<file path="src/rtl/wb2lb_pkg.sv">
// wb2lb_pkg: shared state encoding and default timeout for the Wishbone to local-bus bridge.
package wb2lb_pkg;
    typedef enum logic [1:0] {IDLE, WR, RD, ACK} state_t;
    localparam int TIMEOUT_DEF = 255;
endpackage

</file>
<file path="src/rtl/wb2lb_bridge.sv">
// wb2lb_bridge: Wishbone classic slave that turns bus cycles into held local-bus write/read requests,
// with stall, per-request timeout and cycle-abort handling.
module wb2lb_bridge
    import wb2lb_pkg::*;
#(
    parameter int ADDR_W  = 16,
    parameter int DATA_W  = 32,
    parameter int STRB_W  = DATA_W / 8,
    parameter int TIMEOUT = TIMEOUT_DEF
)(
    input  logic              clk,
    input  logic              reset,
    input  logic [ADDR_W-1:0] wb_adr_i,
    input  logic [DATA_W-1:0] wb_dat_i,
    input  logic              wb_we_i,
    input  logic              wb_stb_i,
    input  logic              wb_cyc_i,
    input  logic [STRB_W-1:0] wb_sel_i,
    output logic [DATA_W-1:0] wb_dat_o,
    output logic              wb_ack_o,
    output logic [ADDR_W-1:0] lb_waddr,
    output logic [DATA_W-1:0] lb_wdata,
    output logic [STRB_W-1:0] lb_wstrb,
    output logic              lb_wen,
    input  logic              lb_wready,
    output logic [ADDR_W-1:0] lb_raddr,
    output logic              lb_ren,
    input  logic [DATA_W-1:0] lb_rdata,
    input  logic              lb_rvalid
);
    localparam int CW = (TIMEOUT > 0) ? $clog2(TIMEOUT + 1) : 1;
    localparam logic [CW-1:0] T_MAX = CW'(TIMEOUT);
    state_t        r_state;
    logic [CW-1:0] r_cnt;
    logic          w_expired;
    // A completing handshake wins over an expiry landing in the same cycle.
    assign w_expired = (TIMEOUT != 0) && (r_cnt == T_MAX);
    always_ff @(posedge clk) begin
        if (reset) begin
            r_state  <= IDLE;
            r_cnt    <= '0;
            wb_dat_o <= '0;
            wb_ack_o <= 1'b0;
            lb_waddr <= '0;
            lb_wdata <= '0;
            lb_wstrb <= '0;
            lb_wen   <= 1'b0;
            lb_raddr <= '0;
            lb_ren   <= 1'b0;
        end else begin
            wb_ack_o <= 1'b0;
            case (r_state)
                IDLE: if (wb_cyc_i && wb_stb_i) begin
                    lb_waddr <= wb_adr_i;
                    lb_raddr <= wb_adr_i;
                    lb_wdata <= wb_dat_i;
                    lb_wstrb <= wb_sel_i;
                    lb_wen   <= wb_we_i;
                    lb_ren   <= !wb_we_i;
                    r_cnt    <= '0;
                    r_state  <= wb_we_i ? WR : RD;
                end
                WR: if (!wb_cyc_i) begin
                    lb_wen  <= 1'b0;
                    r_state <= IDLE;
                end else if (lb_wready || w_expired) begin
                    lb_wen   <= 1'b0;
                    wb_ack_o <= 1'b1;
                    r_state  <= ACK;
                end else begin
                    r_cnt <= r_cnt + CW'(1);
                end
                RD: if (!wb_cyc_i) begin
                    lb_ren  <= 1'b0;
                    r_state <= IDLE;
                end else if (lb_rvalid || w_expired) begin
                    lb_ren   <= 1'b0;
                    wb_dat_o <= lb_rvalid ? lb_rdata : '0;
                    wb_ack_o <= 1'b1;
                    r_state  <= ACK;
                end else begin
                    r_cnt <= r_cnt + CW'(1);
                end
                default: r_state <= IDLE;
            endcase
        end
    end
endmodule
</file>
<file path="config.mk">
export PLATFORM = ihp-sg13g2
export DESIGN_NAME = wb2lb_bridge
export DESIGN_NICKNAME = d
export VERILOG_FILES = /design/src/rtl/wb2lb_pkg.sv /design/src/rtl/wb2lb_bridge.sv
export SDC_FILE = /design/constraint.sdc
export NUM_CORES = 1
export LEC_CHECK = 0
export BUFFER_PORTS_ARGS = -buffer_cell sg13g2_buf_2
export CAP_MARGIN = 10
export CORE_ASPECT_RATIO = 1.1
export CORE_UTILIZATION = 51
export CTS_BUF_LIST = sg13g2_buf_8
export DETAILED_ROUTE_END_ITERATION = 6
export PLACE_DENSITY = 0.82
export SYNTH_ARGS = -nofsm -noshare
export SYNTH_HDL_FRONTEND = slang
export SYNTH_SLANG_ARGS = --single-unit
</file>
<file path="constraint.sdc">
create_clock -name clk -period 1.42 [get_ports clk]
set_input_delay 0.142 -clock clk [delete_from_list [all_inputs] [get_ports clk]]
set_output_delay 0.142 -clock clk [all_outputs]
set_load 0.005 [all_outputs]
</file>
==> impl_metrics.tcl, run 1 <==
set metrics [dict create \
    status "complete, but fails checks" \
    violations "fanout limit" \
    hp-start "wb_dat_i[22]" \
    r2r-end "lb_wdata[23]" \
    detailroute.via_count 4206 \
    period_share 0.890 \
    r2r_slack_ns 0.16 \
    synth_area_per_cell_um2 16.5 \
    fin_skew_ns 0.00298 \
    die_h_um 167 \
    rr_startpoint "r_state[1]" \
    clock_latency_ns 0.23 \
    synth_cell_types 27 \
    path_cells "nor2b_1, and2_1, buf_8, buf_2, buf_1, nand2_1, a21oi_1" \
    worst_pin_slew_ns 0.300 \
    first_pass_iters 4 \
    grt_pass1_wl_mm 29.8 \
    root_buffer "buf_8" \
    fin_util 0.716 \
    max-cap-violations 0 \
    cp_num_buf_inv 3 \
    crit_path_start "r_state[1]" \
    endpoint_kind "flip-flop" \
    maxSlewHeadroom 0.880 \
    setup_viol 0 \
    die-area_um2 25700 \
    grt_antenna_before_repair 0 \
    tns_ns 0 \
    instances_no_fill 809 \
    core_um2 15300 \
    hold_path.class "input port to flip-flop" \
    place_congestion 0.569 \
    syn2layout_area_growth_pct 36.6 \
    slowest_delay_ns 0.23 \
    fmax_mhz 791 \
    power_leakage_nw 328 \
    antenna_cells 0 \
    port_buffers 193 \
    drive_gt1_frac 0.274 \
    min_path_cells 3 \
    reg2reg_depth 7 \
    hold_slack_ns 0.0804 \
    cts_tree "built" \
    hold_viol_final 0 \
    syn_area_um2 8020 \
    crit_type "flip-flop to flip-flop" \
    period_minus_slack_ns 1.26 \
    yosysWarnings 1 \
    drt_wl_total_mm 19.2 \
    holdBufCountCts 0 \
    drv_slew 0 \
    cts_buffer_depth 2 \
    synth.area.top_cells "dfrbpq_1 (59%), nand2_1 (13%), a21oi_1 (11%), nand3_1 (3.8%), buf_1 (3.8%)" \
    cpMaxStageDelayCell "and2_1" \
    cts.htree.levels 4 \
    min_to "lb_wdata[22]" \
    fillers 738 \
    grtUsageTotal 0.101 \
    drt_iter0_drc 223 \
    peakVddDrop_v 0.0125 \
    grt_pass1_vias 4418 \
    num_tap_cells 0 \
    synth.top_cell.area_share 0.592 \
    ys_seq_area_frac 0.592 \
    cts_setup_buffers 0 \
    ys_seq_elements 97 \
    start_kind "flip-flop" \
    drc 0 \
    rsz0062_at_grt "no" \
    post_cts_resized 0 \
    ant_nets 0 \
    path_max_fanout 8 \
    grt_max_degree 17 \
    clkTransAtPathRegs_ns 0.03 \
    hpwlAfterDp_mm 16.0 \
    pin_count 194 \
    nets 887 \
    gr-total-overflow 0 \
    rows 34 \
    start_util 0.524 \
    worst_path_dominant_cell_family "simple AND/OR/NAND/NOR gates" \
    yosysTopAreaCell "dfrbpq_1" \
    syn_inst 486 \
    viasPerCell 5.20 \
    die_width_um 155 \
    wl_per_cell_um 23.8 \
    clock-sinks 97 \
    powerDensity_nw_per_um2 534 \
    crit_required_ns 1.52 \
    drv_fanout 1 \
    cts-buffers-inserted 17 \
    cp.arrival_ns 1.37 \
    dp.cells 777 \
]
==> flip-flops by register name (all words and copies together) (netlist names) <==
signal,count
lb_ren,1
r_state,2
lb_wen,1
r_cnt,8
wb_dat_o,32
lb_wstrb,4
wb_ack_o,1
lb_raddr,16
lb_wdata,32
==> synthesized netlist by cell type <==
cell        n
nand2_1   147
a21oi_1    97
dfrbpq_1   97
buf_1      42
nand3_1    34
buf_2       7
inv_1       6
nand2b_1    6
nor2b_1     6
nor2_1      5
a221oi_1    4
and4_1      4
buf_4       4
o21ai_1     4
nor3_1      3
nor3_2      3
a22oi_1     2
and2_1      2
nand4_1     2
or2_1       2
or2_2       2
or3_1       2
and3_1      1
nor2_2      1
nor4_1      1
tiehi       1
xnor2_1     1
==> cell families after synthesis <==
logic type | after synthesis | synth area share
DFF | 97 | 0.592
and+or+nand+nor | 221 | 0.224
other | 1 | 0.000905
AOI/OAI and AO/OA | 107 | 0.124
buffers and inverters | 59 | 0.0572
xor gates and xnor gates | 1 | 0.00181
==> power by group <==
part	switching [W]	internal, W
combinational	0.000229	0.000182
sequential	0.0000327	0.00380
clock	0.000696	0.000905
total	0.000957	0.00489
==> worst reg2reg max path: cells and delay by family, from the launching register on <==
family | cells | stage delay (ns)
simple gates | 3 | 0.45
buf+inv | 3 | 0.38
flops | 1 | 0.22
compound gates | 1 | 0.07
==> area by class of cell <==
type                    instances  area, µm²  area share
repair buffers                248       2180       0.199
flip-flops and latches         97       4750       0.434
clock inverters                15       81.6     0.00745
inverters                       6       32.7     0.00298
multi-input cells             329       2810       0.256
clock buffers                  17        401      0.0366
tie cells                      97        704      0.0642
==> routing by layer <==
| metal | global-route usage | routed length (µm) | up-vias |
|---|---|---|---|
| Metal5 | 0 | 0 | - |
| Metal4 | 0 | 389 | 0 |
| Metal3 | 0.168 | 9320 | 66 |
| Metal2 | 0.245 | 9500 | 1918 |
| Metal1 | - | - | 2222 |
==> worst max-delay path by stage <==
stage / cells after the start / slack (ns) / end
after CTS: 7 / 0.15 / lb_wdata[23]
after global placement: 7 / 0.20 / lb_raddr[3]
after global routing: 5 / 0.04 / r_cnt[2]
after floorplan: 5 / 0.39 / r_cnt[1]
after detailed placement: 8 / 0.12 / lb_wdata[23]
final: 7 / 0.16 / lb_wdata[23]
==> per-stage QoR <==
| step | worst slack (ns) | power [W] | instance area, µm² |
|---|---|---|---|
| CTS | 0.151 | 0.00588 | 11000 |
| global placement | 0.201 | 0.00426 | 10500 |
| finish | 0.156 | 0.00585 | 11000 |
| global route | 0.0448 | 0.00604 | 11000 |
| detailed placement | 0.116 | 0.00428 | 10500 |
| floorplan | 0.390 | 0.00405 | 8720 |
==> placed cells by master (no fill, tap or decap), types with 3 or more instances in the layout <==
cell type / synthesis / layout
nor2b_1: 6 / 6
a221oi_1: 4 / 4
and4_1: 4 / 4
nor3_1: 3 / 3
tiehi: 1 / 97
buf_1: 42 / 49
inv_1: 6 / 21
nand2b_1: 6 / 6
dfrbpq_1: 97 / 97
a21oi_1: 97 / 97
nand2_1: 147 / 147
nor3_2: 3 / 3
buf_2: 7 / 197
nand3_1: 34 / 34
nor2_1: 5 / 5
o21ai_1: 4 / 4
buf_8: 0 / 18
Note: power is estimated with default switching activity, not from simulation.
==> run 2, diff against run 1 <==
- CTS_BUF_LIST: sg13g2_buf_8 -> sg13g2_buf_4
==> run 2 against run 1 <==
  * The flow still finishes with violations (fanout limit)
  * Worst hold slack got worse by 0.061 ns
  * Clock skew rose by 0.0051 ns
  * Worst setup slack got worse by 0.043 ns
  * First-iteration DRC count grew 33%
  * Final area rose by 2.5%
  * Sequential share of layout area shrank 1.0 points
  * Count of clock-buffer cells in the layout stayed put
  * Fmax down 3.3%
  * Critical path type unchanged
  * Critical endpoint is now lb_wdata[26]
==> impl_metrics.tcl, run 2 (synthesis results as in run 1) <==
set metrics [dict create \
    crit_type "flip-flop to flip-flop" \
    antenna_cells 0 \
    cts_setup_buffers 0 \
    slowest_delay_ns 0.23 \
    max-cap-violations 0 \
    violations "fanout limit" \
    drt_wl_total_mm 19.9 \
    setup_ws_ns 0.113 \
    min_to "lb_wdata[20]" \
    detailroute.via_count 4376 \
    drv_slew 0 \
    gr-total-overflow 0 \
    cp.arrival_ns 1.47 \
    viasPerCell 5.24 \
    clock_latency_ns 0.30 \
    layout_commonest_cell "buf_2" \
    path_cells "nor2b_1, and2_1, buf_8, buf_2, buf_1, nand2_1, a21oi_1" \
    fillers 688 \
    hp-start "wb_dat_i[20]" \
    reg2reg_depth 7 \
    syn2layout_area_growth_pct 39.9 \
    drv_fanout 1 \
    worst_pin_slew_ns 0.305 \
    rsz0062_at_grt "no" \
    drive_gt1_frac 0.266 \
    ant_nets 0 \
    power_leakage_nw 322 \
    place_ws_ns 0.116 \
    place_congestion 0.569 \
    peakVddDrop_v 0.0125 \
    path_max_fanout 8 \
    cts-buffers-inserted 17 \
    intPower_w 0.00448 \
    hold_path.class "input port to flip-flop" \
    hold_viol_final 0 \
    cts.htree.levels 4 \
    die_width_um 155 \
    min_path_cells 3 \
    drc 0 \
    first_pass_iters 7 \
    status "complete, but fails checks" \
    die-area_um2 25700 \
    cpMaxStageDelayCell "dfrbpq_1" \
    r2r_slack_ns 0.11 \
    hold_slack_ns 0.0194 \
    start_util 0.524 \
    power_frac_seq 0.711 \
    grt_pass1_wl_mm 29.7 \
    hpwlAfterDp_mm 16.0 \
    powerDensity_nw_per_um2 478 \
    gr-max-usage-layer "Metal2" \
    grtUsageTotal 0.101 \
    r2r-end "lb_wdata[26]" \
    fmax_mhz 765 \
    num_tap_cells 0 \
    cts_buffer_depth 2 \
    metal2_usage 0.244 \
    maxSlewHeadroom 0.878 \
    setup_viol 0 \
    use_metal3 0.168 \
    start_kind "flip-flop" \
    cts_tree "built" \
    total_switching_power_w 0.000892 \
    dr_wl_metal4_um 620 \
    port_buffers 193 \
    core_um2 15300 \
    endpoint_kind "flip-flop" \
    instances_no_fill 835 \
    grt_max_degree 17 \
    root_buffer "buf_4" \
    power_frac_clock 0.203 \
    clock-sinks 97 \
    drt-metal2-wl_mm 9.83 \
    fin_skew_ns 0.00806 \
    dp.cells 777 \
    period_minus_slack_ns 1.31 \
    grt_use_metal4 0 \
    period_share 0.920 \
    die_h_um 167 \
    pin_count 194 \
    grt_antenna_before_repair 0 \
    rows 34 \
    rr_startpoint "r_state[1]" \
    wl_per_cell_um 23.8 \
    switching_share 0.166 \
    clkTransAtPathRegs_ns 0.05 \
    nets 913 \
    tns_ns 0 \
    reg_top3 "lb_wdata: 32 flops, wb_dat_o: 32 flops, lb_raddr: 16 flops" \
    crit_required_ns 1.59 \
    combPwrFrac 0.086 \
    wl_metal3_mm 9.44 \
    drt_iter0_drc 297 \
    final_cell_mix "buf_2 (197), nand2_1 (147), a21oi_1 (97), dfrbpq_1 (97), tiehi (97)" \
    grt_pass1_vias 4417 \
]
-- run 2: per-stage QoR --
| step | total power (W) | util | cell area [µm²] |
|---|---|---|---|
| after floorplan | 0.00405 | - | 8720 |
| after global placement | 0.00426 | 0.684 | 10500 |
| after detailed placement | 0.00428 | 0.685 | 10500 |
| after CTS | 0.00534 | 0.706 | 10800 |
| after global routing | 0.00555 | 0.734 | 11200 |
| final | 0.00537 | 0.734 | 11200 |
-- run 2: layer usage --
layer / up-vias / part of all wire
Metal1: 2271 / -
Metal2: 2005 / 0.49
Metal3: 100 / 0.47
Metal4: 0 / 0.031
Metal5: - / 0
-- run 2: final cells by class --
class / count / area [µm²] / area share
Sequential cell: 97 / 4750 / 0.423
Multi-Input combinational cell: 329 / 2810 / 0.250
Timing Repair Buffer: 274 / 2610 / 0.232
Tie cell: 97 / 704 / 0.0627
Clock buffer: 17 / 247 / 0.0220
Clock inverter: 15 / 81.6 / 0.00727
Inverter: 6 / 32.7 / 0.00291
-- run 2: power by group through the flow --
stage | sequential, W | clock (W) | combinational [W]
3_3_place_gp | 0.00387 | 0 | 0.000393
6_report | 0.00382 | 0.00109 | 0.000459
2_1_floorplan | 0.00387 | 0 | 0.000184
3_5_place_dp | 0.00387 | 0 | 0.000405
4_1_cts | 0.00382 | 0.00111 | 0.000406
5_1_grt | 0.00382 | 0.00122 | 0.000507
-- run 2: worst max path at each step --
stage                     slack (ns)  cells after the start        from           end
after floorplan                 0.39                      5    r_cnt[0]      r_cnt[1]
after CTS                       0.14                      7  r_state[1]  lb_wdata[23]
after global routing            0.02                      7  r_state[1]  lb_wdata[26]
final                           0.11                      7  r_state[1]  lb_wdata[26]
after detailed placement        0.12                      8    wb_stb_i  lb_wdata[23]
after global placement          0.20                      7    wb_stb_i   lb_raddr[3]
-- run 2: worst max-delay path, delay by kind of cell (launching register included) --
kind                   cells  cell delay, ns
AOI/OAI and AO/OA          1            0.08
DFF                        1            0.23
buffers and inverters      3            0.39
and+or+nand+nor            3            0.47
-- run 2: repair_timing --
item | CTS | global route
gates resized for setup | 0 | 0
hold buffers | 0 | 26
endpoints found under the hold margin | 0 | 26
==> run 3, diff against run 2 <==
- CELL_PAD_IN_SITES_DETAIL_PLACEMENT: default -> 2
- CELL_PAD_IN_SITES_GLOBAL_PLACEMENT: default -> 2
- CORE_UTILIZATION: 51 -> 31
- PLACE_DENSITY: 0.82 -> 0.8
- SLEW_MARGIN: default -> 20
- clock period: 1.42 -> 1.35 ns (I/O delays scaled with it)
==> run 3 against run 2 <==
  * Register-to-register slack worse by 0.03 ns
  * Non-clock buffer count up 61
  * Utilization down 26 points
  * First-iteration DRC count down 29%
  * Power up 8.3%
  * Worst setup slack worse by 0.027 ns
  * Highest routed layer unchanged
  * Sequential power up 5.2%
  * Combinational power up 32%
  * Clock power up 9%
  * Via count up 5.7%
  * Global-route usage down 1.4 points
  * The flow still finishes with violations (fanout limit)
==> impl_metrics.tcl, run 3 (synthesis results as in run 1) <==
set metrics [dict create \
    status "complete, but fails checks" \
    violations "fanout limit" \
    start_kind "flip-flop" \
    drt_wl_total_mm 25.9 \
    clkTransAtPathRegs_ns 0.06 \
    cp.arrival_ns 1.44 \
    viasPerCell 5.16 \
    cpMaxStageDelayCell "dfrbpq_1" \
    design_area_um2 12200 \
    setup_viol 0 \
    core_um2 25500 \
    root_buffer "buf_4" \
    p_total_w 0.00581 \
    fmax_mhz 791 \
    grt_pass1_vias 5005 \
    slowest_delay_ns 0.23 \
    endpoint_kind "flip-flop" \
    worst_path_dominant_cell_family "simple AND/OR/NAND/NOR gates" \
    reg_top3 "lb_wdata: 32 flops, wb_dat_o: 32 flops, lb_raddr: 16 flops" \
    gr-total-overflow 0 \
    hold_viol_final 0 \
    die_h_um 204 \
    crit_top_cell "buf_1" \
    first_pass_iters 6 \
    layout_commonest_cell "buf_2" \
    grt_antenna_before_repair 0 \
    antenna_cells 0 \
    place_congestion 0.578 \
    fin_skew_ns 0.00840 \
    peakVddDrop_v 0.00955 \
    drc 0 \
    hold_slack_ns 0.0357 \
    cts.htree.levels 4 \
    period_minus_slack_ns 1.26 \
    crit_type "flip-flop to flip-flop" \
    hpwlAfterDp_mm 18.3 \
    crit_required_ns 1.53 \
    die-area_um2 38400 \
    dr_wl_metal4_um 255 \
    grt_pass1_wl_mm 37.6 \
    nets 974 \
    wl_per_cell_um 29.0 \
    powerDensity_nw_per_um2 478 \
    cts_buffer_depth 2 \
    pin_count 194 \
    max-cap-violations 0 \
    drive_gt1_frac 0.250 \
    grtUsageTotal 0.0873 \
    final_cell_mix "buf_2 (198), nand2_1 (147), a21oi_1 (97), tiehi (97), dfrbpq_1 (96)" \
    drt_iter0_drc 210 \
    power_leakage_nw 883 \
    num_tap_cells 0 \
    clock-sinks 97 \
    path_max_fanout 4 \
    ant_nets 0 \
    drv_fanout 1 \
    period_share 0.936 \
    rows 44 \
    die_width_um 188 \
    port_buffers 193 \
    maxSlewHeadroom 0.862 \
    cts-buffers-inserted 17 \
    detailroute.via_count 4627 \
    cts_tree "built" \
    syn2layout_area_growth_pct 51.6 \
    placed_area_um2 10500 \
    clock_latency_ns 0.31 \
    path_cells "nand4_1, buf_1, buf_1, buf_1, or2_2, and4_1, or3_1, a21oi_1" \
    cp_num_buf_inv 3 \
    worst_pin_slew_ns 0.346 \
    start_util 0.315 \
    drt-metal2-wl_mm 15.1 \
    hold_path.class "input port to flip-flop" \
    grt_max_degree 17 \
    drv_slew 0 \
    wl_metal3_mm 10.6 \
]
## run 3: where the power goes
part	internal (W)	switching, W
sequential	0.00398	0.0000374
combinational	0.000317	0.000287
clock	0.000495	0.000697
total	0.00479	0.00102
## run 3: final timing paths
kind	slack, ns	depth (start not counted)	endpoint	start
worst min-delay path	0.04	3	wb_dat_o[22]	lb_rdata[22]
worst max-delay path	0.09	8	r_state[0]	r_cnt[6]
worst max register to register	0.09	8	r_state[0]	r_cnt[6]
worst min register to register	0.30	2	lb_wdata[27]	lb_wdata[27]
## run 3: repair_timing
action                                  in CTS  in global routing
gates resized for setup                      0                  1
endpoints found under the hold margin       62                 17
setup buffers                                0                  5
hold buffers                                62                 17
endpoints found under the setup margin       0                  9
## run 3: layout make-up
cell class | instances | area [µm²]
clock buffers | 17 | 247
clock inverters | 15 | 81.6
fillers | 1673 | 13300
inverters | 6 | 32.7
multi-input cells | 329 | 2810
flip-flops and latches | 97 | 4750
tie cells | 97 | 704
repair buffers | 335 | 3540
## run 3: metrics by stage
| step | utilization | worst slack (ns) | cells | TNS, ns |
|---|---|---|---|---|
| 3_3_place_gp | 0.413 | 0.176 | 780 | 0 |
| 2_1_floorplan | - | 0.320 | 582 | 0 |
| 6_report | 0.478 | 0.0859 | 896 | 0 |
| 5_1_grt | 0.478 | -0.000964 | 896 | -0.000964 |
| 4_1_cts | 0.465 | 0.0922 | 874 | 0 |
| 3_5_place_dp | 0.413 | 0.128 | 780 | 0 |
## run 3: routing by layer
layer   part of all wire  up-vias  global-route usage
Metal1                 -     2395                   -
Metal2              0.58     2181               0.231
Metal3              0.41       51               0.129
Metal4            0.0098        0            0.000816
Metal5                 0        -                   0
## run 3: worst reg2reg max path, stage delays in order (launching register included)
cell and delay (ns):
dfrbpq_1 0.23, nand4_1 0.18, buf_1 0.11, buf_1 0.07
buf_1 0.07, or2_2 0.15, and4_1 0.12, or3_1 0.13
a21oi_1 0.08
